<file path="config.mk">
export PLATFORM = ihp-sg13g2
export DESIGN_NAME = top
export DESIGN_NICKNAME = d
export VERILOG_FILES = /design/src/rtl/top_pkg.sv /design/src/rtl/top_alu_core.sv /design/src/rtl/top.sv
export SDC_FILE = /design/constraint.sdc
export NUM_CORES = 1
export LEC_CHECK = 0
export BUFFER_PORTS_ARGS = -buffer_cell sg13g2_buf_2
export CAP_MARGIN = 20
export CORE_MARGIN = 20
export CORE_UTILIZATION = 55
export DETAILED_ROUTE_END_ITERATION = 12
export GPL_TIMING_DRIVEN = 0
export MAX_ROUTING_LAYER = Metal4
export PLACE_DENSITY = 0.83
export SKIP_LAST_GASP = 1
export SYNTH_ARGS = -nofsm -noshare
export SYNTH_HDL_FRONTEND = slang
export SYNTH_SLANG_ARGS = --single-unit
</file>
<file path="constraint.sdc">
create_clock -name clk -period 4.16 [get_ports clk]
set_input_delay 0.208 -clock clk [delete_from_list [all_inputs] [get_ports clk]]
set_output_delay 0.208 -clock clk [all_outputs]
set_load 0.01 [all_outputs]
</file>
<file path="src/rtl/top_pkg.sv">
// rtl/top_pkg.sv - opcode enum and status flag indices for the registered ALU
//
// Shared by top and top_alu_core.
//   opcode_e       : 4-bit opcode, 16 entries including the reserved OP_RSVD
//   FLAG_C/V/Z/N   : bit positions of the status flags in the overflow bus

package top_pkg;

  typedef enum logic [3:0] {
    OP_ADD  = 4'h0,
    OP_SUB  = 4'h1,
    OP_AND  = 4'h2,
    OP_OR   = 4'h3,
    OP_XOR  = 4'h4,
    OP_NOT  = 4'h5,
    OP_XNOR = 4'h6,
    OP_NOR  = 4'h7,
    OP_NAND = 4'h8,
    OP_NEG  = 4'h9,
    OP_SHL  = 4'hA,
    OP_SHR  = 4'hB,
    OP_PASS = 4'hC,
    OP_INC  = 4'hD,
    OP_DEC  = 4'hE,
    OP_RSVD = 4'hF
  } opcode_e;

  localparam int FLAG_W = 4;
  localparam int FLAG_C = 3;
  localparam int FLAG_V = 2;
  localparam int FLAG_Z = 1;
  localparam int FLAG_N = 0;

endpackage

</file>
<file path="src/rtl/top_alu_core.sv">
// rtl/top_alu_core.sv - combinational ALU datapath and status flag generation
//
// Purely combinational; no state.
//   a, b   : operands (b ignored by unary ops)
//   op     : opcode
//   result : next result value
//   flags  : next {C,V,Z,N}, present only when TOP_STATUS_FLAGS_EN is defined

module top_alu_core
  import top_pkg::*;
#(
  parameter int WIDTH = 32
) (
  input  logic [WIDTH-1:0]  a,
  input  logic [WIDTH-1:0]  b,
  input  opcode_e           op,
`ifdef TOP_STATUS_FLAGS_EN
  output logic [FLAG_W-1:0] flags,
`endif
  output logic [WIDTH-1:0]  result
);

  // The shared adder is one bit wider only when the carry/borrow is needed.
`ifdef TOP_STATUS_FLAGS_EN
  localparam int AW = WIDTH + 1;
`else
  localparam int AW = WIDTH;
`endif

  logic [WIDTH-1:0] arith_x;
  logic [WIDTH-1:0] arith_y;
  logic             arith_sub;
  logic [AW-1:0]    arith_w;

  // Operand steering for the single add/subtract unit: inc/dec use a
  // constant 1, negate is computed as 0 - a.
  always_comb begin
    arith_x   = a;
    arith_y   = b;
    arith_sub = 1'b0;
    case (op)
      OP_SUB:  arith_sub = 1'b1;
      OP_INC:  arith_y   = WIDTH'(1);
      OP_DEC: begin
        arith_y   = WIDTH'(1);
        arith_sub = 1'b1;
      end
      OP_NEG: begin
        arith_x   = '0;
        arith_y   = a;
        arith_sub = 1'b1;
      end
      default: ;
    endcase
    // The top bit of the widened difference is the borrow (unsigned x < y).
    arith_w = arith_sub ? (AW'(arith_x) - AW'(arith_y))
                        : (AW'(arith_x) + AW'(arith_y));
  end

  always_comb begin
    result = '0;
    case (op)
      OP_ADD, OP_SUB, OP_NEG,
      OP_INC, OP_DEC: result = arith_w[WIDTH-1:0];
      OP_AND:         result = a & b;
      OP_OR:          result = a | b;
      OP_XOR:         result = a ^ b;
      OP_NOT:         result = ~a;
      OP_XNOR:        result = ~(a ^ b);
      OP_NOR:         result = ~(a | b);
      OP_NAND:        result = ~(a & b);
      OP_SHL:         result = {a[WIDTH-2:0], 1'b0};
      OP_SHR:         result = {a[WIDTH-1], a[WIDTH-1:1]};
      OP_PASS:        result = a;
      default:        result = '0;
    endcase
  end

`ifdef TOP_STATUS_FLAGS_EN
  logic add_ovf;
  logic sub_ovf;

  // Signed overflow: for add, both operands share a sign the sum lacks; for
  // subtract, operand signs differ and the difference loses the sign of x.
  assign add_ovf = (arith_x[WIDTH-1] == arith_y[WIDTH-1]) &&
                   (arith_w[WIDTH-1] != arith_x[WIDTH-1]);
  assign sub_ovf = (arith_x[WIDTH-1] != arith_y[WIDTH-1]) &&
                   (arith_w[WIDTH-1] != arith_x[WIDTH-1]);

  always_comb begin
    flags = '0;
    case (op)
      OP_ADD, OP_INC: begin
        flags[FLAG_C] = arith_w[WIDTH];
        flags[FLAG_V] = add_ovf;
      end
      OP_SUB, OP_DEC: begin
        flags[FLAG_C] = arith_w[WIDTH];
        flags[FLAG_V] = sub_ovf;
      end
      OP_NEG:  flags[FLAG_V] = sub_ovf;
      OP_SHL:  flags[FLAG_C] = a[WIDTH-1];
      OP_SHR:  flags[FLAG_C] = a[0];
      default: ;
    endcase
    flags[FLAG_Z] = (result == '0);
    flags[FLAG_N] = result[WIDTH-1];
  end
`endif

endmodule

</file>
<file path="src/rtl/top.sv">
// rtl/top.sv - enable-gated registered ALU with optional status flags
//
// Ports:
//   clk      : clock, rising edge
//   rst_n    : asynchronous active-low reset, clears result and overflow
//   enable   : capture the current operation on this edge
//   a, b     : operands
//   select   : opcode (see top_pkg::opcode_e)
//   result   : registered result, one cycle latency
//   overflow : registered {C,V,Z,N}
// Macro TOP_STATUS_FLAGS_EN compiles in the flag logic; without it overflow
// is tied to 4'b0000.

module top
  import top_pkg::*;
#(
  parameter int WIDTH = 32
) (
  input  logic             clk,
  input  logic             rst_n,
  input  logic             enable,
  input  logic [WIDTH-1:0] a,
  input  logic [WIDTH-1:0] b,
  input  logic [3:0]       select,
  output logic [WIDTH-1:0] result,
  output logic [3:0]       overflow
);

  logic [WIDTH-1:0] core_result;
  logic [WIDTH-1:0] result_d;
  logic [WIDTH-1:0] result_q;

`ifdef TOP_STATUS_FLAGS_EN
  logic [FLAG_W-1:0] core_flags;
  logic [FLAG_W-1:0] flags_d;
  logic [FLAG_W-1:0] flags_q;
`endif

  top_alu_core #(
    .WIDTH (WIDTH)
  ) u_core (
    .a      (a),
    .b      (b),
    .op     (opcode_e'(select)),
`ifdef TOP_STATUS_FLAGS_EN
    .flags  (core_flags),
`endif
    .result (core_result)
  );

  always_comb begin
    result_d = enable ? core_result : result_q;
  end

  always_ff @(posedge clk or negedge rst_n) begin
    if (!rst_n) begin
      result_q <= '0;
    end else begin
      result_q <= result_d;
    end
  end

  assign result = result_q;

`ifdef TOP_STATUS_FLAGS_EN
  always_comb begin
    flags_d = enable ? core_flags : flags_q;
  end

  always_ff @(posedge clk or negedge rst_n) begin
    if (!rst_n) begin
      flags_q <= '0;
    end else begin
      flags_q <= flags_d;
    end
  end

  assign overflow = flags_q;
`else
  assign overflow = 4'b0000;
`endif

endmodule

</file>
---- After elaboration in Yosys (flattened, before gate mapping) ----
Cells that the tools add are included.
word-level totals
  register bits after elaboration ......... 32
  input port bits ......................... 71
  logic and storage cells ................. 33
operators by class
  add/sub/neg operators ................... 2
  equal/unequal tests ..................... 14
  multiplexer cells ....................... 5
  bitwise operators ....................... 7
  reductions and logical operators ........ 4
operator list
  operator                                              number
  one-hot mux 32 bit (11 select lines)                  1
  inverter 32 bit                                       4
  two-way mux 32 bit                                    2
  one-hot mux 32 bit (2 select lines)                   1
  adder 32 bit                                          1
  bitwise AND 32 bit                                    1
  bitwise OR 32 bit                                     1
  subtractor 32 bit                                     1
  bitwise XOR 32 bit                                    1
  equality test 4 bit (second input constant)           7
  equality test 4 x 3 -> 1 bit (second input constant)  4
  equality test 4 x 2 -> 1 bit (second input constant)  2
  OR reduction 5 bit                                    1
  equality test 4 x 1 -> 1 bit (second input constant)  1
  zero test 4 bit                                       1
  OR reduction 3 bit                                    1
  OR reduction 2 bit                                    1
  two-way mux 1 bit                                     1

---- Longest topological paths before layout ----
Gate-level depths: netlist (run 1).
  word-level depth ........................ 6
  mapped depth ............................ 28

---- By module ----
Synthesis (run 1) repeated with hierarchy kept, for this count alone.
second synthesis, totals
  cells, all modules ...................... 1,424
  area total of the unflattened synthesis .. 15,192.8 um2
modules (own cells, without submodules)
  module        times used  cells an instance  area an instance (um2)  sequential area each (um2)
  top_alu_core  1           1,351              12,823.2                0.0
  top           1           73                 2,369.6                 1,567.6

---- Worst setup path after synthesis (run 1) ----
Ideal clock, no wire load.
  path type ............................... in2reg
  start ................................... input port select[0]
  end ..................................... register result_q[30], in the netlist result[30]
  library setup time ...................... 0.123 ns
  arrival ................................. 3.065 ns
  data required time ...................... 4.037 ns
  setup slack ............................. 0.973 ns
  stages on the path ...................... 23
  buffers on the path ..................... 5
  cell sequence ........................... buf_8 > xor2_1 > buf_8 > a21oi_1 > or4_1 > buf_4 > or4_1 > buf_1 > nor4_2 > a21oi_1 > xnor2_1 > and2_1 > buf_1 > o21ai_1 > nand2_1 > or3_1 > a22oi_1 > nor4_1 > or3_1 > a221oi_1 > xnor2_1 > a221oi_1 > nor2_1
on the way
  cells in the longest elaborated chain, start to end .. 6
ends and longest elaborated chain
  element                                            RTL line                                text
  start, declared                                    top.sv:24                               input logic [3:0] select,
  equality test 4 bit                                top_alu_core.sv:41, top_alu_core.sv:62
  OR reduction 2 bit (no source line)                -
  one-hot mux 32 bit (2 select lines)                top_alu_core.sv:41                      case (op)
  adder 32 bit or subtractor 32 bit (tied branches)  top_alu_core.sv:57, top_alu_core.sv:56
  two-way mux 32 bit                                 top_alu_core.sv:56                      arith_w = arith_sub ? (AW'(arith_x) - AW'(arith_y))
  one-hot mux 32 bit (11 select lines) (*)           top_alu_core.sv:62                      case (op)
  end signal, assigned                               top.sv:59                               result_q <= result_d;
  end, declared                                      top.sv:31                               logic [WIDTH-1:0] result_q;
Every way passes the cells marked *; elsewhere a longest branch is shown, timed or not.
A chain may end at the register's enable or synchronous reset.

---- Worst setup path in the final report (run 1) ----
  start ................................... input port select[1]
  end ..................................... register result_q[20], in the netlist result[20]
Same word-level chain as after synthesis.

==> flow_summary_export.csv, run 1 <==
group,metric,value,unit
grt,antenna_found_initial,0,
placement,port_buffers,41,
clock_tree,clk_pin_slew,0.02,ns
critical_path,criticalPathCategory,"input pin to flip-flop",
timing,final-hold-violation-count,0,
critical_path,worstPathMaxFanout,8,
clock_tree,cts_made_buffers,9,
timing,min_period_over_period,0.976,
run,cap_violations,0,
critical_path,critPathTopFamily,"buffers and inverters",
pwr,p_leak,757,nW
pwr,finalPower,1.75,mW
critical_path,cp_slowest_cell,"a21oi_1",
synth,netlist_area,16500,um2
route,drt_iter0_markers,2062,
route,num_vias,13900,
critical_path,end_kind,"flip-flop",
floorplan,io_pins,107,
synth,ys_ff_latch,32,
timing,clock_skew,0,ns
floorplan,rows,45,
route,routedWlPerCell,34.6,um
clock_tree,cts-hold-fix-buffers,0,
synth,ys.flop_type,"dfrbpq_1",
timing,rsz0062_at_grt,"yes",
grt,grt.overflow.total,0,
route,vias_per_cell,7.61,
clock_tree,h-tree-depth,3,
synth,yosys_warnings,1,
timing,drv_slew,0,
critical_path,worstSetupStartpointType,"input pin",
critical_path,critPathRequiredTime,4.21,ns
floorplan,die_h,213,um
timing,setup_tns,0,ns
critical_path,worst_path_most_repeated_cell,"buf_4",
status,status,"finished clean",
floorplan,nWellTaps,0,
grt,grt_pass1_wl,90.9,mm
timing,max_freq,246,MHz
timing,tightest_slew,0.340,ns
route,wl_metal2,21.3,mm
timing,drv_fanout,0,
layout,antenna_cells,0,
grt,grt_max_degree,9,
route,drc,0,
placement,place_congestion,0.766,
clock_tree,cts_root_buf,"buf_8",
grt,grt_use_total,0.246,
timing,maxSlewHeadroom,0.864,
synth,syn_area_per_cell,10.2,um2
route,metal4_length,12.9,mm
clock_tree,clock_path_buffers,2,
layout,nets,1895,
route,antenna_left,0,
critical_path,cp_slowest_stage_delay,0.24,ns
synth,synthDistinctLibCells,36,
clock_tree,cts.sinks,32,
grt,grt_pass1_vias,12300,
floorplan,core-area,29400,um2
layout,drive_gt1_frac,0.0862,
route,metal3_length,28.8,mm
layout,final_cells,1822,
layout,fin_util,0.628,
placement,place_inst,1795,
worst_hold_path,hp-class,"flip-flop to flip-flop",
synth,synth_cells,1617,
floorplan,start_util,0.562,
timing,finalCriticalPeriod,4.06,ns
floorplan,die-area,45500,um2
placement,dpl.hpwl,51.7,mm
timing,finalSetupViolCount,0,
pwr,irDropWorstVdd,3.12,mV
layout,num-fill-cells,1725,
floorplan,die_w,213,um
critical_path,crit_buf_inv,19,
clock_tree,clk_latency,0.17,ns
critical_path,arrival,4.11,ns
route,drt_pass1_iterations,12,
pwr,power.density,94.7,nW/um2
synth,synth_seq_area_share,0.0949,
layout,largest_reg_flops,32,
route,drt_wl_total,63.1,mm
clock_tree,cts_tree,"done",
layout,area_growth,11.8,%
==> worst min-delay path, stage by stage (launching register included) <==
cell and delay (ns):
dfrbpq_1 0.17, nor2_1 0.06, nor2_1 0.03
==> layout make-up <==
class / instances / area (um2) / area share
multi-input cells: 1292 / 12800 / 0.691
plain buffers: 247 / 2020 / 0.109
inverters: 43 / 241 / 0.0131
flip-flops and latches: 32 / 1570 / 0.0849
repair buffers: 195 / 1630 / 0.0884
clock buffers: 9 / 212 / 0.0115
tie cells: 4 / 29.0 / 0.00157
==> power by group <==
group	internal, mW	switching [mW]	total, mW
sequential	0.480	0.0173	0.498
clock	0.158	0.0850	0.244
combinational	0.373	0.635	1.01
==> synth_stat cells (all sizes together) (8+ instances only) <==
master | count | area (um2)
and3 | 17 | 216
nor2b | 19 | 172
o21ai | 167 | 1520
xor2 | 27 | 392
nand2b | 35 | 318
a21oi | 124 | 1150
nor4 | 31 | 392
or4 | 11 | 160
or2 | 24 | 218
nand3 | 72 | 653
mux2 | 17 | 308
or3 | 8 | 102
nand2 | 152 | 1110
nor3 | 67 | 622
and2 | 31 | 281
a21o | 21 | 267
a22oi | 83 | 900
nor2 | 204 | 1480
buf | 249 | 2000
a221oi | 51 | 740
xnor2 | 55 | 798
nand3b | 25 | 318
nand4 | 43 | 468
dfrbpq | 32 | 1570
inv | 43 | 234
==> logic make-up (layout without fill, tap and decap cells) <==
logic type      Yosys count  count (layout)  share of synthesized area
simple gates            746             746                      0.400
compound gates          446             446                      0.277
buf+inv                 292             494                      0.135
xor+xnor                 82              82                     0.0720
flops                    32              32                     0.0949
mux                      18              18                     0.0210
other cells               1               4                   0.000439
==> per-stage QoR <==
stage          setup WS [ns]  hold WS, ns  instance area, um2
3_5_place_dp           -1.37        0.285               17900
6_report              0.0980        0.292               18500
2_1_floorplan          0.973        0.294               16500
3_3_place_gp           0.112        0.280               16900
4_1_cts              0.00263        0.293               18200
5_1_grt              -0.0183        0.309               18500
==> timing repair <==
item / CTS / global route
resized for setup: 26 / 36
endpoints found under the setup margin: 19 / 11
pin swaps: 4 / 7
setup buffers: 7 / 13
==> worst paths after layout <==
| check | startpoint | end | slack (ns) | cells after the start |
|---|---|---|---|---|
| setup reg to reg | result[24] | result[24] | 3.71 | 2 |
| setup / recovery | select[1] | result[20] | 0.1 | 33 |
| min in group asynchronous | rst_n | result[28] | 0.41 | 2 |
| max in group asynchronous | rst_n | result[27] | 3.17 | 4 |
| hold reg to reg | result[8] | result[8] | 0.29 | 2 |
| hold / removal | result[8] | result[8] | 0.29 | 2 |
==> layout by cell type (no fill, tap or decap), types with 21 or more instances in the layout <==
cell	count
xor2_1	27
and2_1	31
inv_1	41
a221oi_1	51
or2_1	24
a22oi_1	83
a21oi_1	119
xnor2_1	55
nor4_1	24
nor2_1	203
nor3_1	64
buf_4	27
dfrbpq_1	32
buf_1	318
nand2b_1	35
nand3b_1	25
nand4_1	43
a21o_1	21
buf_2	92
nand2_1	148
o21ai_1	167
nand3_1	72
==> metal layers <==
metal	GRT usage	up-vias	share of wire
Metal3	0.290	1810	0.46
Metal5	-	-	0
Metal4	0.0484	0	0.20
Metal1	-	6068	-
Metal2	0.387	5984	0.34
Note: power is estimated with default switching activity, not from simulation.
==> run 2, diff against run 1 <==
- CTS_BUF_LIST: not set -> sg13g2_buf_16
==> run 2 against run 1 <==
Fmax down 1.3%. Largest power group unchanged. Combinational power about the same. Hold slack worse by 0.0027 ns.
==> flow_summary_export.csv, run 2 (synthesis results as in run 1) <==
group,metric,value,unit
timing,min_period_over_period,0.990,
critical_path,crit_buf_inv,15,
layout,num-fill-cells,1700,
grt,grt.overflow.total,0,
layout,regArea,1570,um2
route,num_vias,14000,
worst_hold_path,holdPathEnd,"result[0]",
clock_tree,clk_latency,0.16,ns
layout,area_growth,12.9,%
clock_tree,cts.sinks,32,
critical_path,r2r_setup_slack,3.70,ns
floorplan,die-area,45500,um2
layout,fin_util,0.635,
layout,final_common_cell,"buf_1",
layout,antenna_cells,0,
timing,tightest_slew,0.341,ns
timing,rsz0062_at_grt,"yes",
timing,fin_hold_ws,0.290,ns
floorplan,rows,45,
floorplan,die_w,213,um
worst_hold_path,hp-class,"flip-flop to flip-flop",
status,status,"finished clean",
timing,finalCriticalPeriod,4.12,ns
floorplan,start_util,0.562,
layout,stdcell_area,18700,um2
grt,grt_pass1_wl,91.1,mm
critical_path,reg2reg_to,"result[24]",
route,drt_wl_total,63.2,mm
route,vias_per_cell,7.68,
clock_tree,clock_path_buffers,2,
critical_path,cp_slowest_cell,"mux2_1",
route,routedWlPerCell,34.7,um
floorplan,nWellTaps,0,
placement,dpl.hpwl,51.7,mm
worst_hold_path,min-delay-start,"result[0]",
pwr,irDropWorstVdd,3.11,mV
critical_path,end_kind,"flip-flop",
route,antenna_left,0,
critical_path,criticalPathCategory,"input pin to flip-flop",
layout,nets,1894,
clock_tree,cts_tree,"done",
placement,place_congestion,0.766,
layout,multiInputGateArea,12800,um2
floorplan,io_pins,107,
clock_tree,h-tree-depth,3,
timing,finalSetupViolCount,0,
pwr,power.density,103,nW/um2
critical_path,critPathTopFamily,"buffers and inverters",
grt,grt_pass1_vias,12400,
worst_hold_path,min_path_cells,2,
clock_tree,cts_root_buf,"buf_16",
route,drc,0,
pwr,p_leak,753,nW
critical_path,arrival,4.15,ns
layout,drive_gt1_frac,0.0857,
run,cap_violations,0,
placement,place_area,17900,um2
timing,maxSlewHeadroom,0.864,
route,drt_pass1_iterations,9,
critical_path,worst_path_most_repeated_cell,"buf_2",
route,drt_iter0_markers,2267,
timing,final-hold-violation-count,0,
timing,max_freq,243,MHz
critical_path,worstPathMaxFanout,8,
floorplan,core-area,29400,um2
clock_tree,cts_made_buffers,9,
critical_path,worstSetupStartpointType,"input pin",
placement,place_ws,-1.37,ns
grt,grt_max_degree,9,
grt,grt_use_total,0.247,
timing,drv_fanout,0,
timing,fin_ws,0.0436,ns
floorplan,die_h,213,um
critical_path,r2r_cells,2,
layout,largest_reg_flops,32,
grt,antenna_found_initial,0,
critical_path,cp_slowest_stage_delay,0.24,ns
layout,mostFrequentLayoutCells,"318 x buf_1, 203 x nor2_1, 167 x o21ai_1, 148 x nand2_1, 119 x a21oi_1",
critical_path,reg2reg_from,"result[24]",
critical_path,critPathRequiredTime,4.19,ns
timing,drv_slew,0,
clock_tree,clk_pin_slew,0.02,ns
placement,port_buffers,41,
timing,clock_skew,0,ns
run 2: cell count changes in the layout (fill, tap and decap cells not counted):
| cell | before | now |
|---|---|---|
| buf_8 | 14 | 5 |
| buf_16 | 0 | 9 |
| buf_2 | 92 | 90 |
| buf_4 | 27 | 28 |
run 2: worst max path at each step:
stage	start	endpoint	slack, ns	depth (start not counted)
6_report	select[1]	result[16]	0.04	33
5_1_grt	select[1]	result[30]	-0.03	33
4_1_cts	select[1]	result[30]	0.002	34
3_5_place_dp	select[1]	result[30]	-1.37	31
3_3_place_gp	select[1]	result[30]	0.11	24
2_1_floorplan	select[0]	result[30]	0.97	23
run 2: final cells by class:
| class | instances | area share |
|---|---|---|
| inverter | 43 | 0.0129 |
| multi-input combinational | 1292 | 0.684 |
| tie | 4 | 0.00156 |
| timing repair buffer | 194 | 0.0873 |
| sequential | 32 | 0.0840 |
| buffer | 247 | 0.108 |
| clock buffer | 9 | 0.0219 |
run 2: worst reg2reg max path: cells and delay by family (launching register included):
| kind | cells | stage delay [ns] |
|---|---|---|
| simple gates | 2 | 0.14 |
| flops | 1 | 0.18 |
run 2: routing by layer:
| layer | share of wire | global-route usage | routed length, um |
|---|---|---|---|
| Metal2 | 0.34 | 0.392 | 21700 |
| Metal3 | 0.46 | 0.291 | 28900 |
| Metal4 | 0.20 | 0.0451 | 12600 |
| Metal5 | 0 | - | 0 |
run 2: what timing repair did:
item | CTS | global route
pin swaps | 5 | 8
resized for setup | 28 | 35
setup buffers | 7 | 12
setup endpoints to repair | 19 | 11
hold buffers | 0 | 0
run 2: power by group:
part | total (mW) | internal, mW | switching (mW)
clock | 0.423 | 0.313 | 0.109
combinational | 1.01 | 0.373 | 0.636
sequential | 0.498 | 0.481 | 0.0177
run 2: stage by stage:
step	cells	power [mW]	TNS (ns)
floorplan	1620	1.12	0
global placement	1661	1.35	0
detailed placement	1795	1.42	-15.45
CTS	1811	1.86	0
global route	1821	2.00	-0.0513
finish	1821	1.93	0
==> run 3, diff against run 2 <==
- BUFFER_PORTS_ARGS: -buffer_cell sg13g2_buf_2 -> -buffer_cell sg13g2_buf_1
==> run 3 against run 2 <==
Register-to-register slack got worse by 0.07 ns. Global-route usage about the same. Non-clock buffer count rose by 15. Die area unchanged. Final cell count increased by 0.82%. Fmax is 0.32% higher. Critical path depth shrank 2. Final area grew 0.67%. Combinational power hardly changed. Critical endpoint unchanged. Largest cell class unchanged. Highest routed layer unchanged.
==> flow_summary_export.csv, run 3 (synthesis results as in run 1) <==
group,metric,value,unit
timing,fin_hold_ws,0.291,ns
worst_hold_path,holdPathEnd,"result[30]",
timing,drv_slew,0,
timing,drv_fanout,0,
critical_path,worstPathMaxFanout,8,
route,drt_wl_total,63.5,mm
critical_path,reg2reg_to,"result[24]",
timing,final-hold-violation-count,0,
floorplan,io_pins,107,
critical_path,cp_slowest_stage_delay,0.28,ns
floorplan,rows,45,
grt,antenna_found_initial,0,
grt,grt.overflow.total,0,
placement,place_congestion,0.774,
floorplan,nWellTaps,0,
route,vias_per_cell,7.65,
grt,grt_pass1_wl,91.3,mm
layout,mostFrequentLayoutCells,"369 x buf_1, 203 x nor2_1, 167 x o21ai_1, 145 x nand2_1, 118 x a21oi_1",
grt,grt_use_total,0.247,
timing,max_freq,244,MHz
route,antenna_left,0,
timing,rsz0062_at_grt,"yes",
status,status,"finished clean",
floorplan,start_util,0.562,
timing,maxSlewHeadroom,0.853,
clock_tree,cts_root_buf,"buf_16",
run,cap_violations,0,
pwr,power.density,103,nW/um2
clock_tree,cts_tree,"done",
timing,clock_skew,0,ns
clock_tree,clk_pin_slew,0.02,ns
route,routedWlPerCell,34.6,um
timing,finalSetupViolCount,0,
route,drc,0,
timing,finalCriticalPeriod,4.10,ns
placement,place_area,17800,um2
worst_hold_path,min_path_cells,2,
grt,grt_max_degree,9,
placement,port_buffers,41,
critical_path,r2r_setup_slack,3.63,ns
layout,final_common_cell,"buf_1",
timing,min_period_over_period,0.986,
clock_tree,h-tree-depth,3,
timing,tightest_slew,0.369,ns
layout,drive_gt1_frac,0.0681,
worst_hold_path,min-delay-start,"result[30]",
floorplan,core-area,29400,um2
route,drt_pass1_iterations,8,
layout,stdcell_area,18800,um2
critical_path,critPathRequiredTime,4.19,ns
route,drt_iter0_markers,1983,
critical_path,end_kind,"flip-flop",
pwr,p_leak,748,nW
floorplan,die_w,213,um
critical_path,reg2reg_from,"result[24]",
critical_path,worstSetupStartpointType,"input pin",
critical_path,criticalPathCategory,"input pin to flip-flop",
clock_tree,cts.sinks,32,
placement,dpl.hpwl,51.7,mm
layout,area_growth,13.7,%
floorplan,die_h,213,um
critical_path,arrival,4.13,ns
layout,largest_reg_flops,32,
clock_tree,cts_made_buffers,9,
worst_hold_path,hp-class,"flip-flop to flip-flop",
grt,grt_pass1_vias,12400,
layout,antenna_cells,0,
layout,nets,1909,
clock_tree,clk_latency,0.16,ns
clock_tree,clock_path_buffers,2,
floorplan,die-area,45500,um2
pwr,irDropWorstVdd,3.79,mV
critical_path,r2r_cells,2,
timing,setup_tns,0,ns
route,num_vias,14000,
critical_path,cp_slowest_cell,"nor4_2",
run 3: changes by cell type in the layout (fill, tap and decap cells not counted), sizes merged:
cell	change
buf	+15
run 3: per-layer routing:
layer   up-vias  GRT usage  wire length, um
Metal2     6141      0.398            22000
Metal3     1815      0.289            28600
Metal1     6090          -                -
Metal4        0     0.0416            13000
Metal5        -          -                0
run 3: layout make-up:
class                   instances  area (um2)
clock buffers                   9         408
fillers                      1658       10600
plain buffers                 248        2040
repair buffers                208        1700
multi-input cells            1292       12800
tie cells                       4        29.0
flip-flops and latches         32        1570
inverters                      43         241
run 3: worst max-delay path, delay by kind of cell:
kind	cells	cell delay, ns
compound gates	8	0.98
xor+xnor	1	0.15
buf+inv	13	1.55
mux	1	0.24
simple gates	8	1.00
run 3: stage by stage:
step                      worst slack [ns]  total power [mW]  instances   util
final                               0.0567              1.94       1836  0.639
after global routing                -0.157              2.01       1836  0.639
after CTS                           0.0197              1.85       1812  0.626
after detailed placement             -1.37              1.41       1795  0.606
after global placement              0.0800              1.34       1661  0.573
after floorplan                      0.973              1.12       1620      -
run 3: timing repair:
action | CTS | global route
setup endpoints to repair | 19 | 12
resized for setup | 34 | 44
pin swaps | 7 | 19
hold buffers | 0 | 0
setup buffers | 9 | 24
run 3: how the worst max path moves through the flow:
| stage | end | cells past startpoint | slack (ns) | from |
|---|---|---|---|---|
| after global routing | result[16] | 31 | -0.16 | select[1] |
| after detailed placement | result[30] | 31 | -1.37 | select[1] |
| final | result[16] | 31 | 0.06 | select[1] |
| after global placement | result[30] | 24 | 0.08 | select[1] |
| after CTS | result[16] | 33 | 0.02 | select[1] |
| after floorplan | result[30] | 23 | 0.97 | select[0] |
run 3: power breakdown:
part	switching (mW)	internal, mW
Combinational	0.643	0.373
Clock	0.109	0.313
Sequential	0.0168	0.481
Total	0.769	1.17
